$ cat src/rtl/serial_link_pkg.sv
// Definitions shared by both ends of the serial link: word width default
// and the receiver FSM state type.
package serial_link_pkg;

  localparam int DEFAULT_WORD_WIDTH = 4;

  typedef enum logic {
    IDLE  = 1'b0,
    SHIFT = 1'b1
  } rx_state_t;

endpackage

$ cat src/rtl/rx_holding_reg.sv
// One-entry output buffer for received words; flags a drop when a new word
// arrives while the held word is neither consumed nor consumable this edge.
module rx_holding_reg
  import serial_link_pkg::*;
#(
  parameter int WIDTH = DEFAULT_WORD_WIDTH
) (
  input  logic             clk,
  input  logic             reset,
  input  logic             load_valid,
  input  logic [WIDTH-1:0] load_data,
  input  logic             out_ready,
  output logic [WIDTH-1:0] data_out,
  output logic             valid_out,
  output logic             overrun_set
);

  // Handshake: a word transfers on every rising edge where valid_out=1 and
  // out_ready=1; data_out is held constant while valid_out=1 && out_ready=0.
  logic [WIDTH-1:0] data_q, data_d;
  logic             valid_q, valid_d;
  logic             drop;

  always_comb begin
    data_d  = data_q;
    valid_d = valid_q;
    drop    = 1'b0;
    if (load_valid) begin
      if (!valid_q || out_ready) begin
        data_d  = load_data;
        valid_d = 1'b1;
      end else begin
        drop = 1'b1;
      end
    end else if (valid_q && out_ready) begin
      valid_d = 1'b0;
    end
  end

  always_ff @(posedge clk or posedge reset) begin
    if (reset) begin
      data_q  <= '0;
      valid_q <= 1'b0;
    end else begin
      data_q  <= data_d;
      valid_q <= valid_d;
    end
  end

  assign data_out    = data_q;
  assign valid_out   = valid_q;
  assign overrun_set = drop;

endmodule

$ cat src/rtl/serial_word_receiver.sv
// Serial-to-parallel receiver: reassembles MSB-first frames into WIDTH-bit
// words and hands them to a one-entry valid/ready holding register.
module serial_word_receiver
  import serial_link_pkg::*;
#(
  parameter int WIDTH = DEFAULT_WORD_WIDTH
) (
  input  logic             clk,
  input  logic             reset,
  input  logic             bit_valid,
  input  logic             frame_start,
  input  logic             serial_in,
  input  logic             out_ready,
  input  logic             clear_flags,
  output logic [WIDTH-1:0] parallel_out,
  output logic             out_valid,
  output logic             busy,
  output logic             overrun,
  output logic             frame_err
);

  localparam int CW = $clog2(WIDTH + 1);
  localparam logic [CW-1:0] LAST_IDX = CW'(WIDTH - 1);

  rx_state_t        state_q, state_d;
  logic [CW-1:0]    count_q, count_d;
  // Only the first WIDTH-1 bits need storage: the last bit goes straight
  // into the completed word.
  logic [WIDTH-2:0] shift_q, shift_d;
  logic             busy_q, busy_d;
  logic             overrun_q, overrun_d;
  logic             frame_err_q, frame_err_d;
  logic [WIDTH-1:0] shifted;
  logic             word_done;
  logic             frame_abort;
  logic             overrun_set;

  assign shifted = {shift_q, serial_in};

  always_comb begin
    state_d     = state_q;
    count_d     = count_q;
    shift_d     = shift_q;
    word_done   = 1'b0;
    frame_abort = 1'b0;
    if (bit_valid) begin
      case (state_q)
        IDLE: begin
          if (frame_start) begin
            shift_d = shifted[WIDTH-2:0];
            count_d = CW'(1);
            state_d = SHIFT;
          end
        end
        SHIFT: begin
          shift_d = shifted[WIDTH-2:0];
          if (frame_start) begin
            frame_abort = 1'b1;
            count_d     = CW'(1);
          end else if (count_q == LAST_IDX) begin
            word_done = 1'b1;
            count_d   = '0;
            state_d   = IDLE;
          end else begin
            count_d = count_q + CW'(1);
          end
        end
        default: state_d = IDLE;
      endcase
    end
    busy_d = (state_d == SHIFT);

    // A set event on the same edge as clear_flags must win.
    overrun_d   = clear_flags ? 1'b0 : overrun_q;
    frame_err_d = clear_flags ? 1'b0 : frame_err_q;
    if (overrun_set) overrun_d = 1'b1;
    if (frame_abort) frame_err_d = 1'b1;
  end

  always_ff @(posedge clk or posedge reset) begin
    if (reset) begin
      state_q     <= IDLE;
      count_q     <= '0;
      shift_q     <= '0;
      busy_q      <= 1'b0;
      overrun_q   <= 1'b0;
      frame_err_q <= 1'b0;
    end else begin
      state_q     <= state_d;
      count_q     <= count_d;
      shift_q     <= shift_d;
      busy_q      <= busy_d;
      overrun_q   <= overrun_d;
      frame_err_q <= frame_err_d;
    end
  end

  rx_holding_reg #(.WIDTH(WIDTH)) u_hold (
    .clk         (clk),
    .reset       (reset),
    .load_valid  (word_done),
    .load_data   (shifted),
    .out_ready   (out_ready),
    .data_out    (parallel_out),
    .valid_out   (out_valid),
    .overrun_set (overrun_set)
  );

  assign busy      = busy_q;
  assign overrun   = overrun_q;
  assign frame_err = frame_err_q;

endmodule

$ cat config.mk
export PLATFORM = ihp-sg13g2
export DESIGN_NAME = serial_word_receiver
export DESIGN_NICKNAME = d
export VERILOG_FILES = /design/src/rtl/serial_link_pkg.sv /design/src/rtl/rx_holding_reg.sv /design/src/rtl/serial_word_receiver.sv
export SDC_FILE = /design/constraint.sdc
export NUM_CORES = 1
export LEC_CHECK = 0
export BUFFER_PORTS_ARGS = -buffer_cell sg13g2_buf_2
export CAP_MARGIN = 40
export CORE_AREA = 18 18 81 84
export DETAILED_ROUTE_END_ITERATION = 8
export DIE_AREA = 0 0 99 102
export PLACE_DENSITY = 0.57
export SYNTH_ARGS = -nofsm -noshare
export SYNTH_HDL_FRONTEND = slang
export SYNTH_HIERARCHICAL = 1
export SYNTH_SLANG_ARGS = --single-unit
$ cat constraint.sdc
create_clock -name clk -period 1.1 [get_ports clk]
set_input_delay 0.055 -clock clk [delete_from_list [all_inputs] [get_ports clk]]
set_output_delay 0.055 -clock clk [all_outputs]
set_load 0.1 [all_outputs]
After elaboration in Yosys (flattened, before gate mapping)
Cells that the tools add are included.
- register bits: 14
- input port bits: 7
- output and inout port bits: 8
- logic and storage cells: 46
- $add $sub $neg: 1
- eq/ne operators: 3
- mux-type cells: 25
- bitwise logic cells: 1
- reduce and logical (&&, ||, !) cells: 9
- operators with widths (operator ; number):
    1-bit two-way mux ; 18
    3-bit two-way mux ; 4
    3-bit one-hot mux with 2 select lines ; 2
    2-bit AND reduction ; 3
    2-bit nonzero test ; 3
    2-bit inequality test (second input constant) ; 2
    3-bit by 1-bit adder with 3-bit output (second input constant) ; 1
    3-bit by 2-bit == test with 1-bit output (second input constant) ; 1
    1-bit one-hot mux with 2 select lines ; 1
    1-bit logical AND ; 1
    1-bit logical NOT ; 1
    1-bit logical OR ; 1
    1-bit NOT ; 1

Longest topological paths before layout
Gate-level depths: netlist (run 1).
- depth in word-level cells: 7
- depth in mapped cells: 5
- mapped depth without buffers: 5

Cells and area by module
The synthesis (run 1) kept the hierarchy.
- by module, submodules not included (module ; times used ; cells each ; area each (um2) ; sequential area each (um2)):
    serial_word_receiver ; 1 ; 36 ; 700.3 ; 440.9
    rx_holding_reg ; 1 ; 15 ; 368.3 ; 244.9

Worst setup path after synthesis (run 1)
OpenSTA, ideal clock, no wires.
- path kind: register to register
- start: register, netlist name busy
- end: register u_hold.data_q[0], in the netlist u_hold/data_out[0]
- setup time: 124 ps
- arrival time: 1102 ps
- data required time: 976 ps
- slack: -126 ps
- cell stages (with the launch flop): 5
- buffers on the path: 0
- clock period less this slack: 1226 ps
- cell sequence: dfrbpq_1 nand2_1 nor4_1 nand2_2 mux2_1
- RTL lines (element ; line ; text):
    to (signal assigned) ; rx_holding_reg.sv:45 ; data_q <= data_d;
    to (decl) ; rx_holding_reg.sv:20 ; logic [WIDTH-1:0] data_q, data_d;

Worst setup path in the final report (run 1)
- start: register count_q[0]
- end: register u_hold.data_q[2], in the netlist u_hold/data_out[2]
- cells in the longest elaborated chain, start to end: 6
- RTL lines (element ; line ; text):
    from (decl) ; serial_word_receiver.sv:26 ; logic [CW-1:0] count_q, count_d;
    from (signal assigned) ; serial_word_receiver.sv:90 ; count_q <= count_d;
    3-bit by 2-bit == test with 1-bit output ; serial_word_receiver.sv:60 ; end else if (count_q == LAST_IDX) begin
    1-bit two-way mux ; serial_word_receiver.sv:60 ;
    1-bit two-way mux ; serial_word_receiver.sv:57 ; if (frame_start) begin
    1-bit two-way mux ; serial_word_receiver.sv:47 ; case (state_q)
    1-bit two-way mux ; serial_word_receiver.sv:46 ; if (bit_valid) begin
    named net word_done ; serial_word_receiver.sv:34 ; logic word_done;
    2-bit AND reduction (no source line) ; -- ;
The timed path passes the listed nets, and every way through them passes these cells.
A chain may end at the register's enable or synchronous reset.

==> impl_metrics.yaml, run 1 <==
flow_run:
  maxCapViolations: 0
critical_path:
  cp_max_fo: 4
  start_kind: "flop"
  cp.arrival_ns: 0.97
  r2r-start: "count_q[0]"
  path_buf_inv: 0
  reg2reg_to: "u_hold/data_out[2]"
  path_delay_family: "simple AND/OR/NAND/NOR gates"
  r2r_cells: 4
  crit_path_max_incr_delay_ns: 0.23
  r2r_slack_ns: 0.19
  worstSetupEndpointType: "flop"
  worstPathRequired_ns: 1.17
  cp_cell_sequence: "nand2_1 -> nor4_2 -> nand2_2 -> mux2_1"
  crit_slowest_cell: "dfrbpq_1"
  crit_type: "flop to flop"
synth:
  synth_comb_area_leader: "simple AND/OR/NAND/NOR gates"
  synth_most_common_cell: "dfrbpq_1"
  synthTopCellsByCount: "dfrbpq_1, inv_1, mux2_1"
  ys_ff_latch: 14
  seq_area_frac_synth_pct: 64.18
  muxShareOfSynthArea_pct: 11.88
  synth.avg_cell_area_um2: 20.95
  synthCells: 51
  ys_types: 17
  syn_nets: 58
  yosysWarnings: 4
  yosys.area.top_type_share_pct: 64.18
  synth-xor-area-share_pct: 0
  synth_ff_type: "dfrbpq_1"
  synthTopCellsByArea: "dfrbpq_1, mux2_1, o21ai_1, inv_1, nand2_1"
  synth_compound_area_share_pct: 6.448
  synth_area_um2: 1069
  synth_top_area_cell: "dfrbpq_1"
  synthSimpleGateAreaFrac_pct: 13.92
timing:
  hold_viol_final: 0
  max_slew_margin_pct: 89.57
  fin_tns_setup_ns: 0
  rsz0062_at_grt: "false"
  setup_viol: 0
  worst_slack_ns: 0.1926
  slew_viol_final: 0
  fanout_violations: 0
  finClkSkew_ns: 0.003147
  fmax_mhz: 1102
  timing.final.crit_period_ns: 0.9074
  worst-slew-pin-transition_ns: 0.2615
  period_share_pct: 82.49
global_route:
  grt_pass1_vias: 463
  grt_pass1_wl_um: 2872
  grt_max_degree: 9
  grt-ovfl-total: 0
  grtUsageTotal_pct: 2.639
  antenna_found_initial: 0
drt:
  via_count: 403
  first_iter_violations: 12
  drcViolationCount: 0
  detail_route.first_pass.iterations: 3
  routedWlPerCell_um: 24.29
  ant_nets: 0
  avgViaCountPerCell: 5.757
  drt_wl_total_um: 1700
finish:
  insertedDiodeCount: 0
  n_fill_cell: 277
  area_growth_pct: 16.98
  fin_nets: 78
  layout-drive-gt1-share_pct: 30.00
power:
  ir_drop_v: 0.004557
  power.density_nw_per_um2: 1402
  leakagePower_nw: 175.6
placed_design:
  portBuffers: 14
  place.detailed.hpwl_um: 1325
  gp_congestion: 0.4522
  dp_worst_setup_slack_ns: 0.1453
die:
  rows: 17
  taps: 0
  core-area_um2: 4010
  die_x_um: 99
  die_y_um: 102
  dieArea_um2: 10100
  initial_utilization_pct: 26.65
  io_pins: 15
cts:
  clock-sinks: 14
  cts_root_buf: "buf_2"
  clk-insertion-delay-late_ns: 0.18
  numCtsBuffers: 3
  cts_tree: "done"
  clk_pin_slew_ns: 0.08
  clock_path_buffers: 2
  htree_levels: 1
  postCtsSetupBuffers: 0
min_path:
  hold_class: "input pin to flop"
  min_from: "clear_flags"
  hold_end: "frame_err"
  hold_depth: 2
outcome:
  status: "complete, no violations"
## cell families (layout without fill, tap and decap cells)
group	Yosys count	after routing
buffers and inverters	7	26
AOI/OAI and AO/OA	7	7
DFF	14	14
muxes	7	7
and+or+nand+nor	16	16
## how the worst max path moves through the flow
| stage | endpoint | cells past startpoint | slack [ns] | startpoint |
|---|---|---|---|---|
| 6_report | u_hold/data_out[2] | 4 | 0.19 | count_q[0] |
| 5_1_grt | u_hold/data_out[3] | 4 | 0.06 | count_q[0] |
| 4_1_cts | u_hold/data_out[2] | 4 | 0.11 | count_q[0] |
| 3_5_place_dp | u_hold/data_out[2] | 4 | 0.15 | count_q[0] |
| 3_3_place_gp | u_hold/data_out[3] | 4 | 0.18 | count_q[0] |
| 2_1_floorplan | u_hold/data_out[0] | 4 | 0.06 | busy |
## registers in the layout, summed over array words and instances (netlist names)
name              cells
shift_q               3
u_hold/data_out       4
count_q               3
busy                  1
frame_err             1
overrun               1
u_hold/valid_out      1
## placed cells by master, fill, tap and decap left out
| cell | netlist | routed |
|---|---|---|
| mux2_1 | 7 | 7 |
| nand3_1 | 1 | 1 |
| nand2b_2 | 1 | 1 |
| buf_1 | 0 | 2 |
| dfrbpq_1 | 14 | 13 |
| a21o_1 | 1 | 1 |
| nor4_2 | 0 | 1 |
| nor2b_1 | 1 | 1 |
| nor4_1 | 2 | 1 |
| o21ai_1 | 5 | 5 |
| nor2_1 | 1 | 1 |
| inv_1 | 7 | 7 |
| nand2_1 | 5 | 5 |
| buf_2 | 0 | 17 |
| a22oi_1 | 1 | 1 |
| nand2_2 | 1 | 1 |
| and3_1 | 1 | 1 |
| nor3_1 | 1 | 1 |
| nand2b_1 | 1 | 1 |
| or2_1 | 1 | 1 |
| dfrbpq_2 | 0 | 1 |
## report_power, final
part | switching (mW) | total [mW] | internal, mW
Sequential | 0.0756 | 0.989 | 0.913
Clock | 0.103 | 0.169 | 0.0652
Combinational | 0.438 | 0.595 | 0.157
Total | 0.617 | 1.75 | 1.14
## timing repair
item,4_1_cts,5_1_grt
hold buffers,0,0
resized for setup,0,1
endpoints found under the setup margin,0,4
## through the flow
step	instances	util, %	hold slack [ns]	instance area, µm²	power, mW
after CTS	70	30.90	0.01328	1239	1.765
after floorplan	51	-	0.1363	1071	1.473
after global routing	70	31.18	0.01312	1250	1.829
final	70	31.18	0.01839	1250	1.753
after detailed placement	66	30.05	0.2116	1205	1.601
after global placement	66	30.05	0.2057	1205	1.595
## metal layers
layer   track usage (%)  vias up  routed length [µm]
Metal5                0        -                   0
Metal4                0        0                   0
Metal3            4.645        0                 878
Metal2            6.018      182                 822
Metal1                -      221                   -
## layout make-up
| cell class | instances | area, µm² | share of cell area [%] |
|---|---|---|---|
| Sequential cell | 14 | 687.7 | 55.01 |
| Multi-Input combinational cell | 30 | 355.6 | 28.45 |
| Timing Repair Buffer | 15 | 134.3 | 10.74 |
| Inverter | 7 | 38.10 | 3.048 |
| Clock buffer | 4 | 34.47 | 2.758 |
## worst register-to-register path, delay by kind of cell (launching register included)
kind	cells	stage delay [ns]
simple gates	3	0.41
mux	1	0.16
flops	1	0.23
Power figures use the tool's default switching activity.
==> run 2, diff against run 1 <==
--- a/config.mk
+++ b/config.mk
@@ -5,12 +5,13 @@
 export SDC_FILE = /design/constraint.sdc
 export NUM_CORES = 1
 export LEC_CHECK = 0
+export ABC_AREA = 1
 export BUFFER_PORTS_ARGS = -buffer_cell sg13g2_buf_2
 export CAP_MARGIN = 40
 export CORE_AREA = 18 18 81 84
 export DETAILED_ROUTE_END_ITERATION = 8
 export DIE_AREA = 0 0 99 102
-export PLACE_DENSITY = 0.57
+export PLACE_DENSITY = 0.6
 export SYNTH_ARGS = -nofsm -noshare
 export SYNTH_HDL_FRONTEND = slang
 export SYNTH_HIERARCHICAL = 1
==> constraint.sdc (replaced) <==
create_clock -name clk -period 0.8 [get_ports clk]
set_input_delay 0.04 -clock clk [delete_from_list [all_inputs] [get_ports clk]]
set_output_delay 0.04 -clock clk [all_outputs]
set_load 0.1 [all_outputs]
==> impl_metrics.yaml, run 2 <==
cts:
  htree_levels: 1
  clk_pin_slew_ns: 0.08
  cts_root_buf: "buf_2"
  clock-sinks: 14
  clk-insertion-delay-late_ns: 0.17
  clock_path_buffers: 2
  numCtsBuffers: 3
  cts_tree: "done"
outcome:
  status: "complete, no violations"
synth:
  yosysWarnings: 4
  synth_top_area_cell: "dfrbpq_1"
  synth-xor-area-share_pct: 0
  yosys.area.top_type_share_pct: 60.58
  synth_ff_type: "dfrbpq_1"
  muxShareOfSynthArea_pct: 0
  synthTopCellsByCount: "dfrbpq_1, nand2_1, inv_1"
  synth_compound_area_share_pct: 5.929
  seq_area_frac_synth_pct: 60.58
  ys_types: 14
  synth_comb_area_leader: "simple AND/OR/NAND/NOR gates"
  synth.avg_cell_area_um2: 16.41
  ys_ff_latch: 14
  synthTopCellsByArea: "dfrbpq_1, nand2_1, nand2_2, inv_1, nand3_1"
  synthSimpleGateAreaFrac_pct: 27.24
  synth_area_um2: 1132
  syn_nets: 76
  synthCells: 69
drt:
  drcViolationCount: 0
  first_iter_violations: 47
  routedWlPerCell_um: 19.23
  via_count: 499
  detail_route.first_pass.iterations: 2
  ant_nets: 0
  wl_metal2_um: 960
  wl_metal3_um: 867
  wl_metal4_um: 0
  avgViaCountPerCell: 5.253
  drt_wl_total_um: 1827
die:
  dieArea_um2: 10100
  core-area_um2: 4010
  die_x_um: 99
  rows: 17
  taps: 0
  initial_utilization_pct: 28.24
  die_y_um: 102
  io_pins: 15
power:
  pwr-share-seq_pct: 55.9
  combPwrFrac_pct: 34.2
  switching_share_pct: 35.19
  power_mw: 2.297
  power.density_nw_per_um2: 1668
  p_sw_mw: 0.8083
  cellInternalPower_mw: 1.489
  leakagePower_nw: 169.1
  ir_drop_v: 0.03094
  p_clk_share_pct: 9.9
timing:
  hold_viol_final: 0
  worst_slack_ns: 0.02934
  worst-slew-pin-transition_ns: 0.2152
  setup_viol: 0
  fmax_mhz: 1298
  slew_viol_final: 0
  period_share_pct: 96.33
  timing.final.crit_period_ns: 0.7707
  max_slew_margin_pct: 91.42
  fin_tns_setup_ns: 0
  hold_ws_ns: 0.03397
  finClkSkew_ns: 0.0007259
  fanout_violations: 0
  rsz0062_at_grt: "true"
critical_path:
  crit_type: "flop to flop"
  r2r_slack_ns: 0.03
  worstPathRequired_ns: 0.87
  worstSetupEndpointType: "flop"
  cp.arrival_ns: 0.84
  r2r_cells: 6
  start_kind: "flop"
  cp_max_fo: 6
  r2r-start: "count_q[1]"
  reg2reg_to: "u_hold/data_out[0]"
placed_design:
  portBuffers: 14
  placed_area_um2: 1297
  gp_congestion: 0.4754
  dp_worst_setup_slack_ns: -0.02415
  place.detailed.hpwl_um: 1423
finish:
  final_common_cell: "buf_2"
  register_area_um2: 691.3
  finalInstanceArea_um2: 1377
  area_growth_pct: 21.63
  n_fill_cell: 272
  layout-drive-gt1-share_pct: 36.84
  largest_register_ffs: 4
  insertedDiodeCount: 0
  final_cell_mix: "buf_2, nand2_1, dfrbpq_1, inv_1, buf_1"
  multi_input_area_um2: 388.3
  fin_nets: 103
min_path:
  hold_end: "shift_q[0]"
  min_from: "serial_in"
  hold_depth: 3
  hold_class: "input pin to flop"
global_route:
  grt-ovfl-total: 0
  grt_pass1_wl_um: 3067
  grt_max_degree: 9
  grt_pass1_vias: 527
  antenna_found_initial: 0
  grtUsageTotal_pct: 2.889
flow_run:
  maxCapViolations: 0
[run 2: worst max path at each step]
stage,endpoint,start,slack [ns],cells past startpoint
finish,u_hold/data_out[0],count_q[1],0.03,6
detailed placement,u_hold/data_out[1],count_q[1],-0.02,6
global placement,overrun,count_q[1],0.002,6
floorplan,u_hold/data_out[0],busy,-0.12,6
CTS,u_hold/data_out[1],count_q[1],0.003,6
global route,u_hold/data_out[1],count_q[1],-0.04,6
[run 2: routing by layer]
layer	part of all wire [%]	vias to the layer above	GRT usage, %
Metal1	-	275	-
Metal2	53	224	6.723
Metal3	47	0	4.980
Metal4	0	0	0
Metal5	0	-	0
[run 2: logic make-up after synthesis]
| logic type | Yosys count |
|---|---|
| AOI/OAI and AO/OA | 7 |
| buffers and inverters | 12 |
| DFF | 14 |
| and+or+nand+nor | 36 |
[run 2: what timing repair did]
action	in CTS	in global routing
hold endpoints to repair	0	0
setup buffers	1	3
pin swaps	1	6
resized for setup	3	2
hold buffers	0	0
setup endpoints to repair	5	6
[run 2: area by class of cell]
type | count | share of cell area [%]
Clock buffer | 4 | 2.503
Inverter | 12 | 5.402
Multi-Input combinational cell | 43 | 28.20
Sequential cell | 14 | 50.20
Timing Repair Buffer | 22 | 13.70
[run 2: critical path, cell delays in order, from the launching register on]
cell	delay (ns)
dfrbpq_2	0.21
nand2_2	0.06
nor3_2	0.07
and2_2	0.16
nand2_2	0.08
nand2_1	0.05
nand2_1	0.04
[run 2: per-stage QoR]
stage               utilization [%]  std cells
CTS                           33.71         92
finish                        34.34         95
global placement              32.35         87
detailed placement            32.35         87
global route                  34.34         95
floorplan                         -         69
[run 2: power groups by stage]
stage	Sequential, mW	Clock [mW]	Combinational (mW)
floorplan	1.71	0	0.177
global placement	1.30	0	0.762
detailed placement	1.30	0	0.766
CTS	1.28	0.235	0.782
global route	1.30	0.265	0.844
finish	1.28	0.227	0.786
==> run 3, diff against run 2 <==
--- a/config.mk
+++ b/config.mk
@@ -11,7 +11,9 @@
 export CORE_AREA = 18 18 81 84
 export DETAILED_ROUTE_END_ITERATION = 8
 export DIE_AREA = 0 0 99 102
-export PLACE_DENSITY = 0.6
+export GPL_TIMING_DRIVEN = 0
+export PLACE_DENSITY = 0.58
+export SETUP_SLACK_MARGIN = 0.15
 export SYNTH_ARGS = -nofsm -noshare
 export SYNTH_HDL_FRONTEND = slang
 export SYNTH_HIERARCHICAL = 1
==> constraint.sdc (replaced) <==
create_clock -name clk -period 0.9 [get_ports clk]
set_input_delay 0.045 -clock clk [delete_from_list [all_inputs] [get_ports clk]]
set_output_delay 0.045 -clock clk [all_outputs]
set_load 0.1 [all_outputs]
==> impl_metrics.yaml, run 3 (synthesized netlist as in run 2, its figures left out) <==
power:
  leakagePower_nw: 165.7
  ir_drop_v: 0.007814
  power_mw: 2.058
  power.density_nw_per_um2: 1487
die:
  core-area_um2: 4010
  io_pins: 15
  die_x_um: 99
  die_y_um: 102
  initial_utilization_pct: 28.24
  dieArea_um2: 10100
  rows: 17
  taps: 0
critical_path:
  start_kind: "flop"
  crit_type: "flop to flop"
  cp.arrival_ns: 0.89
  worstSetupEndpointType: "flop"
  worstPathRequired_ns: 0.97
  cp_max_fo: 2
flow_run:
  maxCapViolations: 0
timing:
  period_share_pct: 90.92
  fin_tns_setup_ns: 0
  rsz0062_at_grt: "true"
  timing.final.crit_period_ns: 0.8183
  hold_viol_final: 0
  slew_viol_final: 0
  setup_viol: 0
  hold_ws_ns: 0.03698
  worst-slew-pin-transition_ns: 0.2208
  fmax_mhz: 1222
  fanout_violations: 0
  finClkSkew_ns: 0.003416
  max_slew_margin_pct: 91.19
placed_design:
  gp_congestion: 0.4561
  placed_area_um2: 1274
  place.detailed.hpwl_um: 1344
  portBuffers: 14
  place_inst: 84
drt:
  wl_metal2_um: 1045
  ant_nets: 0
  via_count: 480
  wl_metal4_um: 6
  first_iter_violations: 33
  drt_wl_total_um: 1805
  drcViolationCount: 0
  detail_route.first_pass.iterations: 2
  routedWlPerCell_um: 19.00
  avgViaCountPerCell: 5.053
  wl_metal3_um: 753
global_route:
  antenna_found_initial: 0
  grt_pass1_vias: 529
  grt-ovfl-total: 0
  grt_pass1_wl_um: 3038
  grt_max_degree: 9
  grtUsageTotal_pct: 2.795
finish:
  largest_register_ffs: 4
  insertedDiodeCount: 0
  finalInstanceArea_um2: 1384
  layout-drive-gt1-share_pct: 37.89
  final_cell_mix: "buf_2, nand2_1, dfrbpq_1, inv_1, buf_1"
  fin_nets: 103
  area_growth_pct: 22.28
  final_common_cell: "buf_2"
  stdcell_count: 95
cts:
  clock_path_buffers: 2
  cts_root_buf: "buf_2"
  cts_tree: "done"
  clk-insertion-delay-late_ns: 0.17
  clock-sinks: 14
  clk_pin_slew_ns: 0.08
  numCtsBuffers: 3
  htree_levels: 1
min_path:
  hold_class: "input pin to flop"
outcome:
  status: "complete, no violations"
run 3: cell count changes in the layout (fill, tap and decap cells not counted):
cell / change
buf_1: +2
buf_2: -2
nand2_1: -1
nand2_2: +1
nor2_1: -1
nor2_2: +1
nor2b_1: -1
nor2b_2: +1
run 3: worst paths after layout:
| kind | startpoint | end | slack [ns] | cells after the start |
|---|---|---|---|---|
| setup / recovery | count_q[0] | count_q[1] | 0.08 | 8 |
| hold / removal | serial_in | shift_q[0] | 0.04 | 3 |
| setup reg to reg | count_q[0] | count_q[1] | 0.08 | 8 |
| hold reg to reg | u_hold/data_out[3] | u_hold/data_out[3] | 0.30 | 2 |
| max in group asynchronous | reset | overrun | 0.53 | 3 |
| min in group asynchronous | reset | shift_q[2] | 0.08 | 2 |
run 3: layer usage:
metal	part of all wire [%]	vias to the layer above	track usage [%]
Metal5	0	-	0
Metal4	0.33	0	0
Metal3	42	4	4.571
Metal2	58	201	6.817
Metal1	-	275	-
run 3: power by group:
part | internal, mW | switching (mW)
sequential | 1.08 | 0.0674
combinational | 0.179 | 0.538
clock | 0.0793 | 0.116
run 3: final cells by class:
class	instances	area (µm²)
Sequential cell	14	691.3
Inverter	12	74.39
Fill cell	283	2625
Timing Repair Buffer	22	185.1
Clock buffer	4	34.47
Multi-Input combinational cell	43	399.2
run 3: critical path: stages (launching register included):
cell and delay [ns]:
dfrbpq_2 0.22, nand2_2 0.06, buf_1 0.07, buf_1 0.06
buf_1 0.06, buf_1 0.07, nor2_2 0.06, nor2b_2 0.04
nor2b_2 0.08
run 3: metrics by stage:
step                setup slack [ns]  util (%)
global route                0.003451     34.52
global placement             0.02377     31.58
CTS                          0.08072     34.30
detailed placement           0.01270     31.76
finish                       0.08169     34.52
floorplan                   -0.01675         -
run 3: repair_timing:
item                                    4_1_cts  5_1_grt
cloned                                        0        0
endpoints found under the setup margin        6        8
setup buffers                                 7        0
resized for setup                             4        3
hold buffers                                  0        0
pin swaps                                     5        4
